==> config.mk <==
export PLATFORM = asap7
export DESIGN_NAME = snoop_bus_arbiter
export DESIGN_NICKNAME = d
export VERILOG_FILES = /design/src/rtl/smp_pkg.sv /design/src/rtl/rr_arbiter.sv /design/src/rtl/snoop_bus_arbiter.sv
export SDC_FILE = /design/constraint.sdc
export NUM_CORES = 1
export LEC_CHECK = 0
export BUFFER_PORTS_ARGS = -buffer_cell BUFx3_ASAP7_75t_R
export CAP_MARGIN = 20
export CORE_MARGIN = 1.5
export CORE_UTILIZATION = 53
export CORNER = BC
export CTS_CLUSTER_DIAMETER = 30
export DETAILED_ROUTE_END_ITERATION = 8
export MAX_ROUTING_LAYER = M5
export PLACE_DENSITY = 0.94
export SLEW_MARGIN = 20
export SYNTH_ARGS = -nofsm -noshare
export SYNTH_HDL_FRONTEND = slang
export SYNTH_SLANG_ARGS = --single-unit
==> constraint.sdc <==
# times in ps, capacitances in fF
create_clock -name clk -period 240 [get_ports clk]
set_input_delay 36 -clock clk [delete_from_list [all_inputs] [get_ports clk]]
set_output_delay 36 -clock clk [all_outputs]
set_load 0.5 [all_outputs]
==> src/rtl/smp_pkg.sv <==
// Shared types for the snooping-coherence bus: block states, bus ops and
// the bus controller FSM encoding.
package smp_pkg;

   typedef enum logic [1:0] {
      INVALID  = 2'b00,
      SHARED   = 2'b01,
      MODIFIED = 2'b10
   } blk_state_t;

   typedef enum logic [1:0] {
      OP_RD  = 2'b00,
      OP_WR  = 2'b01,
      OP_UPG = 2'b10
   } bus_op_t;

   typedef enum logic [2:0] {
      IDLE  = 3'd0,
      SNOOP = 3'd1,
      RESP  = 3'd2,
      WB    = 3'd3,
      MEM   = 3'd4,
      INV   = 3'd5,
      DONE  = 3'd6
   } bus_state_t;

endpackage

==> src/rtl/rr_arbiter.sv <==
// Combinational round-robin pick: first requester at or after last_grant+1,
// wrapping modulo N.
module rr_arbiter #(
   parameter int N  = 4,
   parameter int IW = (N > 1) ? $clog2(N) : 1
) (
   input  logic [N-1:0]  req,
   input  logic [IW-1:0] last_grant,
   output logic [N-1:0]  pick,
   output logic [IW-1:0] idx
);

   logic          found;
   int unsigned   cand;
   logic [IW-1:0] cand_idx;

   always_comb begin
      pick     = '0;
      idx      = '0;
      found    = 1'b0;
      cand     = 0;
      cand_idx = '0;
      for (int i = 1; i <= N; i++) begin
         cand     = (int'(last_grant) + i) % N;
         cand_idx = IW'(cand);
         if (!found && req[cand_idx]) begin
            found          = 1'b1;
            pick[cand_idx] = 1'b1;
            idx            = cand_idx;
         end
      end
   end

endmodule

==> src/rtl/snoop_bus_arbiter.sv <==
// MSI snooping bus controller: round-robin ownership, snoop resolution,
// cache-to-cache forwarding with writeback, and a handshaked memory port.
//
// state | meaning
// IDLE  | arbitrate; latch owner, op and address
// SNOOP | broadcast snoop_req to every core except the owner
// RESP  | collect snoop responses, choose data source
// WB    | write back the MODIFIED holder's line, wait for mem_rdy
// MEM   | read the line from memory, wait for mem_rdy
// INV   | invalidate sharers (write miss / upgrade)
// DONE  | pulse done to the owner, update round-robin pointer
module snoop_bus_arbiter
   import smp_pkg::*;
#(
   parameter int NUM_CPUS = 4,
   parameter int ADDR_W   = 13,
   parameter int SEL_W    = $clog2(NUM_CPUS + 1)
) (
   input  logic                       clk,
   input  logic                       rst_n,
   input  logic [NUM_CPUS-1:0]        read_miss,
   input  logic [NUM_CPUS-1:0]        write_miss,
   input  logic [NUM_CPUS-1:0]        upgrade,
   input  logic [NUM_CPUS*ADDR_W-1:0] req_addr,
   input  logic [NUM_CPUS-1:0]        snoop_found,
   input  logic [NUM_CPUS*2-1:0]      snoop_state,
   input  logic                       mem_rdy,
   output logic [NUM_CPUS-1:0]        grant,
   output logic [NUM_CPUS-1:0]        done,
   output logic [ADDR_W-1:0]          snoop_addr,
   output logic [NUM_CPUS-1:0]        snoop_req,
   output logic [NUM_CPUS-1:0]        inv_out,
   output logic [SEL_W-1:0]           data_sel,
   output logic [SEL_W-1:0]           wb_src,
   output logic                       mem_re,
   output logic                       mem_we,
   output logic [ADDR_W-1:0]          mem_addr
);

   localparam int IDX_W = (NUM_CPUS > 1) ? $clog2(NUM_CPUS) : 1;

   bus_state_t          state;
   bus_op_t             op;
   logic [IDX_W-1:0]    owner;
   logic [IDX_W-1:0]    last_grant;
   logic [NUM_CPUS-1:0] sharers;
   logic [NUM_CPUS-1:0] req;
   logic [NUM_CPUS-1:0] pick;
   logic [IDX_W-1:0]    pick_idx;
   logic [NUM_CPUS-1:0] resp_sharers;
   logic                mod_found;
   logic [SEL_W-1:0]    mod_idx;

   assign req      = read_miss | write_miss | upgrade;
   assign mem_addr = snoop_addr;

   rr_arbiter #(.N(NUM_CPUS), .IW(IDX_W)) u_rr_arbiter (
      .req        (req),
      .last_grant (last_grant),
      .pick       (pick),
      .idx        (pick_idx)
   );

   // grant is one-hot on the owner while busy, so it doubles as the owner mask.
   always_comb begin
      resp_sharers = '0;
      mod_found    = 1'b0;
      mod_idx      = '0;
      for (int i = 0; i < NUM_CPUS; i++) begin
         if (snoop_found[i] && !grant[i]) begin
            if (snoop_state[2*i +: 2] == SHARED || snoop_state[2*i +: 2] == MODIFIED)
               resp_sharers[i] = 1'b1;
            if (snoop_state[2*i +: 2] == MODIFIED && !mod_found) begin
               mod_found = 1'b1;
               mod_idx   = SEL_W'(i);
            end
         end
      end
   end

   always_ff @(posedge clk or negedge rst_n) begin
      if (!rst_n) begin
         state      <= IDLE;
         op         <= OP_RD;
         owner      <= '0;
         last_grant <= IDX_W'(NUM_CPUS - 1);
         sharers    <= '0;
         grant      <= '0;
         done       <= '0;
         snoop_addr <= '0;
         snoop_req  <= '0;
         inv_out    <= '0;
         data_sel   <= SEL_W'(NUM_CPUS);
         wb_src     <= '0;
         mem_re     <= 1'b0;
         mem_we     <= 1'b0;
      end else begin
         done      <= '0;
         snoop_req <= '0;
         inv_out   <= '0;
         case (state)
            IDLE: begin
               if (|req) begin
                  owner      <= pick_idx;
                  grant      <= pick;
                  snoop_req  <= ~pick;
                  snoop_addr <= req_addr[pick_idx*ADDR_W +: ADDR_W];
                  if (write_miss[pick_idx])     op <= OP_WR;
                  else if (read_miss[pick_idx]) op <= OP_RD;
                  else                          op <= OP_UPG;
                  state <= SNOOP;
               end
            end
            SNOOP: state <= RESP;
            RESP: begin
               sharers <= resp_sharers;
               if (op == OP_UPG) begin
                  data_sel <= SEL_W'(NUM_CPUS);
                  inv_out  <= resp_sharers;
                  state    <= INV;
               end else if (mod_found) begin
                  data_sel <= mod_idx;
                  wb_src   <= mod_idx;
                  mem_we   <= 1'b1;
                  state    <= WB;
               end else begin
                  data_sel <= SEL_W'(NUM_CPUS);
                  mem_re   <= 1'b1;
                  state    <= MEM;
               end
            end
            WB, MEM: begin
               if (mem_rdy) begin
                  mem_we <= 1'b0;
                  mem_re <= 1'b0;
                  if (op == OP_WR) begin
                     inv_out <= sharers;
                     state   <= INV;
                  end else begin
                     done  <= grant;
                     state <= DONE;
                  end
               end
            end
            INV: begin
               done  <= grant;
               state <= DONE;
            end
            DONE: begin
               grant      <= '0;
               last_grant <= owner;
               state      <= IDLE;
            end
            default: state <= IDLE;
         endcase
      end
   end

endmodule

; Word-level counts from Yosys, hierarchy flattened
; Cells that the tools add are included.
; Widths: inputs -> output; s select.
[word_totals]
regBits = 50
latchBits = 0
mem_bits_rw = 0
romBits = 0
out_inout_bits = 50
wordCells = 177
memories = 0
[op_classes]
add_sub_neg = 4
n_mul = 1
div_mod_pow = 0
n_lt_le_gt_ge = 9
n_eq_ne = 21
shifts = 1
n_mux = 81
n_bitwise = 7
reduce_logical = 39
[ops]
columns = op, count
row1 = $shiftx 52x7->13, 1
row2 = $mux 4, 12
row3 = $mux 1, 36
row4 = $mux 3, 10
row5 = $pmux 4 s2, 3
row6 = $or 4x4->4, 5
row7 = $lt 2x3->1 const B, 5
row8 = $pmux 3 s5, 1
row9 = $logic_and 1x1->1, 14
row10 = $mux 2, 7
row11 = $bmux 1 s2, 6
row12 = $eq 2x1->1 const B, 5
row13 = $eq 2x2->1 const B, 5
row14 = $logic_not 1->1, 10
row15 = $ne 2x2->1 const B, 5
row16 = $eq 3x3->1 const B, 3
row17 = $demux 1 s2, 4
row18 = $ge 2x1->1 const B, 4
row19 = $reduce_and 4->1, 2
row20 = $eq 3x2->1 const B, 2
row21 = $mul 2x4->6 const B, 1
row22 = $reduce_and 2->1, 3
row23 = $add 2x1->2 const B, 2
row24 = $add 2x2->2 const B, 2
row25 = 10 further kinds, 15

; Depth between registers and ports, before layout
; Gate-level depths: netlist of the first run.
[depth]
word_depth = 18
ltp_mapped = 7
ltp_nobuf = 6

; Cells and area by module
; A second synthesis of the first run with hierarchy kept.
[hier_totals]
cells_unflattened = 407
area_unflattened_um2 = 48.901
[by_module_without_submodules]
columns = mod, n_inst, cells_each, area_each_um2, seq_area_each_um2
row1 = snoop_bus_arbiter, 1, 376, 45.796, 18.575
row2 = rr_arbiter, 1, 31, 3.106, 0.000

; Worst setup path before layout of the first run
; Ideal clock, no wire load.
[synth_timing]
kind = reg-to-reg
from = register last_grant[0]
to = register snoop_addr[10] (netlist: mem_addr[10])
setup_ps = 15.6
t_arrival_ps = 204.6
slack_ps = 19.7
stages_incl_launch_ff = 8
path_cell_list = DFFASRHQNx1 > BUFx3 > AOI221x1 > OAI21x1 > BUFx6f > NAND2x1 > OA211x2 > OAI22x1
[synth_via]
elab_chain_cells = 15
word_cells_on_any_way = 27
cone_classes = 4 x add/sub / 1 x mul / 1 x shift / 15 x mux / 6 x reduce/logical
[synth_rtl]
columns = element, line
row1 = start: declaration, snoop_bus_arbiter.sv:45  ; logic [IDX_W-1:0] last_grant;
row2 = start signal: assignment, snoop_bus_arbiter.sv:86  ; last_grant <= IDX_W'(NUM_CPUS - 1);
row3 = start signal: assignment, snoop_bus_arbiter.sv:151  ; last_grant <= owner;
row4 = $add 2x1->2, rr_arbiter.sv:24  ; cand = (int'(last_grant) + i) % N;
row5 = $bmux 1 s2, rr_arbiter.sv:26  ; if (!found && req[cand_idx]) begin
row6 = $mux 1 (not written as such), rr_arbiter.sv:26
row7 = $mux 1, rr_arbiter.sv:26
row8 = $logic_not 1->1, rr_arbiter.sv:26
row9 = $logic_and 1x1->1, rr_arbiter.sv:26
row10 = $mux 1, rr_arbiter.sv:26
row11 = $logic_not 1->1, rr_arbiter.sv:26
row12 = $logic_and 1x1->1, rr_arbiter.sv:26
row13 = $mux 1, rr_arbiter.sv:26
row14 = $logic_not 1->1, rr_arbiter.sv:26
row15 = $logic_and 1x1->1, rr_arbiter.sv:26
row16 = $mux 2 (*), rr_arbiter.sv:26
row17 = $mul 2x4->6 (*), snoop_bus_arbiter.sv:107  ; snoop_addr <= req_addr[pick_idx*ADDR_W +: ADDR_W];
row18 = $shiftx 52x7->13 (*), snoop_bus_arbiter.sv:107
row19 = end signal: assignment, snoop_bus_arbiter.sv:107
row20 = end: declaration, snoop_bus_arbiter.sv:30  ; output logic [ADDR_W-1:0] snoop_addr,
; Every way passes the cells marked *; elsewhere a longest branch is shown, timed or not. The select of a mux whose other input is x is not followed.
; A chain may end at the register's enable or synchronous reset.

; Final worst setup path of the first run
[layout_timing]
from = register last_grant[0]
to = register snoop_addr[5] (netlist: mem_addr[5])
; The elaborated chain is that of the path after synthesis.

==> impl_metrics.tcl, run 1 <==
set metrics [dict create \
    status "finished with violations" \
    failed_checks "negative hold slack" \
    p_per_area_nw_per_um2 32780 \
    grt_pass1_wl_um 1857 \
    max_freq_mhz 4441 \
    whs_ps -3.066 \
    rows 35 \
    finalHoldViolations 3 \
    rsz0062_at_grt "no" \
    yosysWarningCount 1 \
    synthSimpleGateAreaFrac_pct 16.22 \
    maxCapViolCount 0 \
    start_util_pct 54.60 \
    dp_hpwl_um 988.5 \
    synth-compound-area-share_pct 33.38 \
    yosys.area.top_type_share_pct 37.24 \
    synthXorXnorAreaFrac_pct 1.286 \
    end_kind "flop" \
    critPathKind "flop to flop" \
    post-cts-setup-buffers 0 \
    die_x_um 12.70 \
    ant_nets 0 \
    syn_inst 386 \
    critical-path-max-stage-delay_ps 54 \
    cp-start-kind "flop" \
    vias 4081 \
    grt_pass1_vias 4042 \
    cts_sinks 49 \
    clk_latency_ps 42 \
    place_congestion 0.6111 \
    ios 129 \
    post_cts_resized 0 \
    h-tree-depth 2 \
    yosys.area.top_type "DFFASRHQNx1" \
    grt.overflow.total 0 \
    drv_slew 0 \
    relSlewSlack_pct 58.59 \
    power_mw 2.105 \
    wirelength_m2_um 375 \
    ir_drop_v 0.01285 \
    period_needed_ps 225.2 \
    synthDistinctLibCells 31 \
    finalSetupTns_ps 0 \
    crit_family "compound AO/OA/AOI/OAI gates" \
    wl_um 1181 \
    n_fill_cell 484 \
    worstPathCellList "BUFx3, INVx1, OA21x2, AO221x1, OA211x2, OAI22x1" \
    die_h_um 12.70 \
    cts_buffer_depth 2 \
    netlist_area_sq_um 49.88 \
    dr_wl_m3_um 571 \
    critPathBufInv 2 \
    area_delta_synth_final_pct 28.73 \
    root_buffer "BUFx2" \
    synth_seq_cells 49 \
    skew_ps 4.626 \
    final_net_count 625 \
    dr.pass1.iters 4 \
    route.detailed.drc 0 \
    arrival_ps 253 \
    grt.total_usage_pct 11.27 \
    synth_area_per_cell_sq_um 0.1292 \
    synthAdderAreaFrac_pct 0 \
    portBuffers 127 \
    synth.area.top_cells "DFFASRHQNx1 (37%), OA211x2 (6.8%), INVx1 (6.1%)" \
    wl_m4_um 119 \
    die_area_sq_um 161.3 \
    cts_tree "done" \
    drt_iter0_markers 126 \
    vias_per_cell 6.614 \
    setup_viol 0 \
    grt_max_degree 50 \
    path_clk_slew_ps 33 \
    hold_buffers 0 \
    cp_max_fo 16 \
    period_share_pct 93.83 \
    antenna_cells 0 \
    p_leak_nw 31.93 \
    synth_comb_area_leader "compound AO/OA/AOI/OAI gates" \
    hold_class "input port to async pin" \
    layout-drive-gt1-share_pct 39.49 \
    core_area_sq_um 91.34 \
    worst_slew_pin_slew_ps 132.5 \
    crit_required_ps 268 \
    detail_route.wl_per_cell_um 1.914 \
    ys_seq_area_share_pct 37.24 \
    slowest_stage "DFFASRHQNx1" \
    numCtsBuffers 5 \
]
-- cell usage in the layout, fill, tap and decap left out, types with 14 or more instances in the layout --
master         n
BUFx3        140
TIEHIx1       49
OR3x1         14
OA21x2        17
AO21x1        28
OA211x2       29
AOI21x1       17
OAI22x1       14
DFFASRHQNx1   49
INVx1         69
NAND2x1       30
-- cell type report --
cell class / count / area, sq um / share of cell area [%]
multi-input cells: 230 / 25.38 / 39.53
flip-flops and latches: 49 / 18.57 / 28.93
repair buffers: 141 / 12.39 / 19.30
inverters: 69 / 3.018 / 4.700
tie cells: 50 / 2.187 / 3.406
well taps: 70 / 2.041 / 3.179
clock buffers: 5 / 0.3645 / 0.5677
clock inverters: 3 / 0.2479 / 0.3860
-- final timing paths --
check	from	end	slack [ps]	cells past startpoint
max	last_grant[0]$_DFFE_PN1P_	mem_addr[5]$_DFFE_PN0P_	15	6
min	rst_n	mem_addr[5]$_DFFE_PN0P_	-3	1
max reg2reg	last_grant[0]$_DFFE_PN1P_	mem_addr[5]$_DFFE_PN0P_	15	6
max in group asynchronous	rst_n	last_grant[0]$_DFFE_PN1P_	175	1
min reg2reg	mem_addr[11]$_DFFE_PN0P_	mem_addr[11]$_DFFE_PN0P_	39	1
min in group clk	req_addr[42]	mem_addr[3]$_DFFE_PN0P_	15	4
-- flip-flops by register name (all words and copies together), names as in the netlist, 3 cells and up --
register	cells
mem_addr	13
done	4
grant	4
inv_out	4
sharers	4
snoop_req	4
data_sel	3
state	3
-- worst reg2reg max path, stage by stage, from the launching register on --
cell	delay (ps)
DFFASRHQNx1	54
BUFx3	24
INVx1	10
OA21x2	19
AO221x1	48
OA211x2	45
OAI22x1	11
-- cell families after synthesis --
group                  Yosys count
AND/OR/NAND/NOR                 86
other                            2
AO/OA/AOI/OAI                  140
flip-flops                      49
buffers and inverters          105
XOR/XNOR                         4
-- power by group --
group	internal, mW	switching [mW]
Combinational	0.682	0.688
Clock	0.0375	0.105
Sequential	0.478	0.114
-- metal layers --
metal,track usage [%],share of wire (%),up-vias
M3,17.73,48,316
M1,-,-,1584
M6,-,0,0
M5,5.174,9.7,0
M4,1.872,10,90
M2,17.57,32,2091
M7,-,0,-
-- synth_stat cells --
cell type and n:
AO211x2 1, OA211x2 29, OAI21x1 10, AND2x2 10
BUFx2 31, AO32x1 6, TIEHIx1 1, AOI211x1 6
AO22x1 1, OR3x2 2, XNOR2x2 4, AO221x1 4
BUFx3 3, AOI21x1 17, OA22x2 4, OA21x2 17
AOI221x1 3, OAI22x1 14, NAND2x1 30, AND3x1 7
INVx1 69, OR3x1 14, NOR3x1 5, DFFASRHQNx1 49
AND4x1 4, NAND3x1 1, BUFx6f 2, TIELOx1 1
NOR2x1 10, OR4x1 3, AO21x1 28
-- through the flow --
step / hold slack [ps] / instances / cell area, sq um / util (%) / setup WS, ps
finish: -3.066 / 617 / 64.21 / 70.30 / 14.80
global route: 2.351 / 617 / 64.21 / 70.30 / 7.087
CTS: 4.762 / 617 / 64.21 / 70.30 / 16.56
detailed placement: 38.48 / 609 / 63.60 / 69.62 / 17.90
global placement: 38.11 / 609 / 63.60 / 69.62 / 20.89
floorplan: 10.21 / 434 / 51.98 / - / 19.73
Note: power is estimated with default switching activity, not from simulation.
==> inputs of run 2 (changes only) <==
Settings changed: CORE_UTILIZATION 53 to 40, PLACE_DENSITY 0.94 to not set, PLACE_DENSITY_LB_ADDON set to 0.12, RECOVER_POWER set to 50.
==> impl_metrics.tcl, run 2 (synthesized netlist as in run 1, its figures left out) <==
set metrics [dict create \
    cp-start-kind "flop" \
    setup_viol 0 \
    place_congestion 0.5959 \
    worst_slew_pin_slew_ps 141.3 \
    layout_common_cells "BUFx3 (116), INVx1 (69), DFFASRHQNx1 (49), TIEHIx1 (49), NAND2x1 (30)" \
    grt.total_usage_pct 9.857 \
    final_net_count 628 \
    ios 129 \
    hp-start "req_addr[46]" \
    critPathKind "flop to flop" \
    cp_max_fo 21 \
    crit_required_ps 272 \
    rows 40 \
    whs_endpoint "mem_addr[7]$_DFFE_PN0P_" \
    max_freq_mhz 4413 \
    area_delta_synth_final_pct 30.11 \
    whs_path_depth 4 \
    portBuffers 127 \
    maxCapViolCount 0 \
    period_needed_ps 226.6 \
    finalSetupTns_ps 0 \
    root_buffer "BUFx4" \
    die_h_um 14.17 \
    ir_drop_v 0.01107 \
    relSlewSlack_pct 55.83 \
    dr_wl_m3_um 556 \
    power_mw 2.140 \
    grt_pass1_wl_um 1968 \
    skew_ps 3.744 \
    rsz0062_at_grt "no" \
    vias_per_cell 6.546 \
    dr.pass1.iters 4 \
    wl_um 1240 \
    period_share_pct 94.42 \
    highest_layer "M5" \
    wl_m4_um 122 \
    vias 4124 \
    clk_latency_ps 45 \
    die_x_um 14.17 \
    layout-drive-gt1-share_pct 39.82 \
    r2r_slack_ps 13 \
    finalHoldViolations 0 \
    grt_max_degree 39 \
    drt_iter0_markers 103 \
    wirelength_m2_um 471 \
    cts_sinks 49 \
    dp_hpwl_um 1018 \
    whs_ps 14.33 \
    r2r_end "op[0]$_DFFE_PN0P_" \
    p_per_area_nw_per_um2 32980 \
    grt.overflow.total 0 \
    regToRegStartpoint "last_grant[0]$_DFFE_PN1P_" \
    seq_area_sq_um 18.57 \
    drv_slew 0 \
    cts_buffer_depth 2 \
    cts_tree "done" \
    h-tree-depth 2 \
    core_area_sq_um 120.1 \
    reg2reg_depth 6 \
    hold_class "input port to flop" \
    p_leak_nw 31.78 \
    n_fill_cell 695 \
    multiInputGateArea_sq_um 25.38 \
    route.detailed.drc 0 \
    antenna_cells 0 \
    die_area_sq_um 200.7 \
    grt_pass1_vias 4049 \
    detail_route.wl_per_cell_um 1.968 \
    path_clk_slew_ps 22 \
    start_util_pct 41.52 \
    status "finished, final reports clean" \
    ant_nets 0 \
    largest_reg_flops 13 \
    layout_commonest_cell "BUFx3" \
    fin_util_pct 54.02 \
    post-cts-setup-buffers 0 \
    numCtsBuffers 5 \
    end_kind "flop" \
    arrival_ps 258 \
]
-- run 2: stage by stage --
step                      std cells  setup slack (ps)  cell area [sq um]
after floorplan                 434             19.73              51.98
after global routing            630             6.314              64.90
after CTS                       629             14.92              65.20
final                           630             13.39              64.90
after detailed placement        621             15.61              64.06
after global placement          621             19.73              64.06
-- run 2: final cells by class --
type	count	share of cell area (%)
multi-input combinational	230	39.11
sequential	49	28.62
timing repair buffer	144	18.89
inverter	69	4.651
tap	80	3.595
tie	50	3.370
clock buffer	6	1.146
clock inverter	2	0.6066
-- run 2: layer usage --
metal  global-route usage [%]  up-vias
M1                          -     1590
M2                      16.51     2186
M3                      13.95      269
M4                      3.405       79
M5                      3.421        0
M6                          -        0
M7                          -        -
-- run 2: timing repair --
item | CTS | global route
gates resized for setup | 0 | 0
hold buffers | 0 | 1
hold endpoints to repair | 0 | 1
-- run 2: worst max path at each step --
| stage | from | to |
|---|---|---|
| detailed placement | write_miss[2] | op[0]$_DFFE_PN0P_ |
| floorplan | last_grant[0]$_DFFE_PN1P_ | mem_addr[10]$_DFFE_PN0P_ |
| CTS | last_grant[0]$_DFFE_PN1P_ | op[0]$_DFFE_PN0P_ |
| finish | last_grant[0]$_DFFE_PN1P_ | op[0]$_DFFE_PN0P_ |
| global route | last_grant[0]$_DFFE_PN1P_ | op[0]$_DFFE_PN0P_ |
| global placement | write_miss[2] | op[0]$_DFFE_PN0P_ |
-- run 2: report_power, final --
group	internal [mW]	switching [mW]
clock network	0.0848	0.107
logic	0.668	0.683
registers	0.478	0.119
total	1.23	0.910
-- run 2: critical path: stages (launching register included) --
cell and delay, ps:
DFFASRHQNx1 69, AOI221x1 34, OAI21x1 21, BUFx3 32, AO21x1 20, OA22x2 18, OA21x2 16
==> inputs of run 3 (changes only) <==
Settings changed: CORE_ASPECT_RATIO set to 0.9, HOLD_SLACK_MARGIN set to 3.0.
==> impl_metrics.tcl, run 3 (synthesized netlist as in run 1, its figures left out) <==
set metrics [dict create \
    path_clk_slew_ps 22 \
    die_area_sq_um 200.8 \
    finalSetupTns_ps 0 \
    p_int_mw 1.246 \
    r2r_slack_ps 20 \
    wl_um 1250 \
    die_x_um 14.77 \
    worstPathCellList "NAND2x1, OR3x1, AND4x1, NOR3x1, AO221x1, AO32x1" \
    power.share.clock_pct 9.0 \
    antenna_cells 0 \
    numCtsBuffers 5 \
    dp_hpwl_um 1018 \
    post-cts-setup-buffers 0 \
    n_fill_cell 672 \
    critical-path-max-stage-delay_ps 57 \
    clk_latency_ps 45 \
    maxCapViolCount 0 \
    crit_required_ps 282 \
    slowest_stage "DFFASRHQNx1" \
    h-tree-depth 2 \
    p_seq_share_pct 27.1 \
    route.detailed.drc 0 \
    portBuffers 127 \
    worst_slew_pin_slew_ps 107.4 \
    largest_reg_flops 13 \
    skew_ps 2.963 \
    rsz0062_at_grt "no" \
    layout_common_cells "BUFx3 (117), INVx1 (69), DFFASRHQNx1 (49), TIEHIx1 (49), NAND2x1 (30)" \
    dpl_worst_slack_ps 22.25 \
    drt_iter0_markers 77 \
    drv_slew 0 \
    cts_tree "done" \
    final_net_count 630 \
    start_util_pct 41.49 \
    area_delta_synth_final_pct 30.34 \
    cts_buffer_depth 2 \
    end_kind "flop" \
    detail_route.wl_per_cell_um 1.990 \
    die_h_um 13.59 \
    timing.critical_path.from "grant[3]$_DFFE_PN0P_" \
    p_leak_nw 32.00 \
    arrival_ps 262 \
    layout_commonest_cell "BUFx3" \
    ant_nets 0 \
    hold_class "input port to flop" \
    p_switching_mw 0.9158 \
    period_needed_ps 220.1 \
    hp-start "req_addr[47]" \
    status "finished, final reports clean" \
    p_comb_share_pct 64.0 \
    critPathKind "flop to flop" \
    fin_ws_ps 19.92 \
    grt_pass1_wl_um 1967 \
    vias_per_cell 6.581 \
    core_area_sq_um 120.2 \
    layout-drive-gt1-share_pct 40.04 \
    max_freq_mhz 4544 \
    finalHoldViolations 0 \
    grt.total_usage_pct 10.01 \
    setup_viol 0 \
    ir_drop_v 0.008311 \
    grt_pass1_vias 4050 \
    grt_max_degree 39 \
    swShare_pct 42.37 \
    cp-start-kind "flop" \
    relSlewSlack_pct 66.45 \
    p_per_area_nw_per_um2 33250 \
    place_congestion 0.5791 \
    cts_sinks 49 \
    rows 38 \
    critPathBufInv 0 \
    regToRegStartpoint "grant[3]$_DFFE_PN0P_" \
    crit_family "simple AND/OR/NAND/NOR gates" \
    period_share_pct 91.70 \
    grt.overflow.total 0 \
    ios 129 \
    root_buffer "BUFx4" \
    vias 4133 \
    dr.pass1.iters 3 \
    cp_max_fo 6 \
]
## run 3: power groups by stage
| stage | clock, mW | sequential, mW | combinational (mW) |
|---|---|---|---|
| after floorplan | 0 | 0.575 | 1.10 |
| after global placement | 0 | 0.595 | 1.40 |
| after detailed placement | 0 | 0.596 | 1.41 |
| after CTS | 0.198 | 0.586 | 1.41 |
| after global routing | 0.208 | 0.594 | 1.46 |
| final | 0.194 | 0.585 | 1.38 |
## run 3: tightest hold or removal path: stages
cell	delay, ps
BUFx3	10
AOI21x1	6
AO21x1	14
OAI22x1	6
## run 3: final cells by class
cell class                      count  area, sq um  area share (%)
Multi-Input combinational cell    230        25.38           39.04
Sequential cell                    49        18.57           28.57
Timing Repair Buffer              146        12.50           19.22
Inverter                           69        3.018           4.642
Tap cell                           76        2.216           3.409
Tie cell                           50        2.187           3.364
Clock buffer                        6       0.7436           1.144
Clock inverter                      2       0.3937          0.6055
## run 3: layer usage
layer / GRT usage, % / routed length [um] / share of wire [%] / up-vias
M7: - / 0 / 0 / -
M6: - / 0 / 0 / 0
M5: 4.982 / 120 / 9.6 / 0
M4: 2.102 / 102 / 8.2 / 93
M3: 13.87 / 548 / 44 / 262
M2: 17.08 / 479 / 38 / 2184
M1: - / - / - / 1594
## run 3: timing repair
| action | in CTS | in global routing |
|---|---|---|
| endpoints found under the hold margin | 26 | 0 |
| resized for setup | 0 | 0 |
| hold buffers | 1 | 0 |
## run 3: final timing paths
path | cells after the start | to
setup reg to reg | 6 | state[1]$_DFFE_PN0P_
max in group asynchronous | 3 | done[3]$_DFF_PN0_
hold reg to reg | 1 | wb_src[1]$_DFFE_PN0P_
hold / removal | 4 | mem_addr[8]$_DFFE_PN0P_
min in group asynchronous | 2 | mem_addr[2]$_DFFE_PN0P_
setup / recovery | 6 | state[1]$_DFFE_PN0P_
## run 3: stage by stage
stage	power, mW	cell area, sq um	instances	util (%)	hold slack, ps
6_report	2.162	65.01	628	54.07	14.61
5_1_grt	2.258	65.01	628	54.07	13.10
4_1_cts	2.196	65.39	628	54.39	7.539
3_5_place_dp	2.005	64.18	619	53.38	38.43
3_3_place_gp	1.993	64.18	619	53.38	38.08
2_1_floorplan	1.670	51.98	434	-	10.21
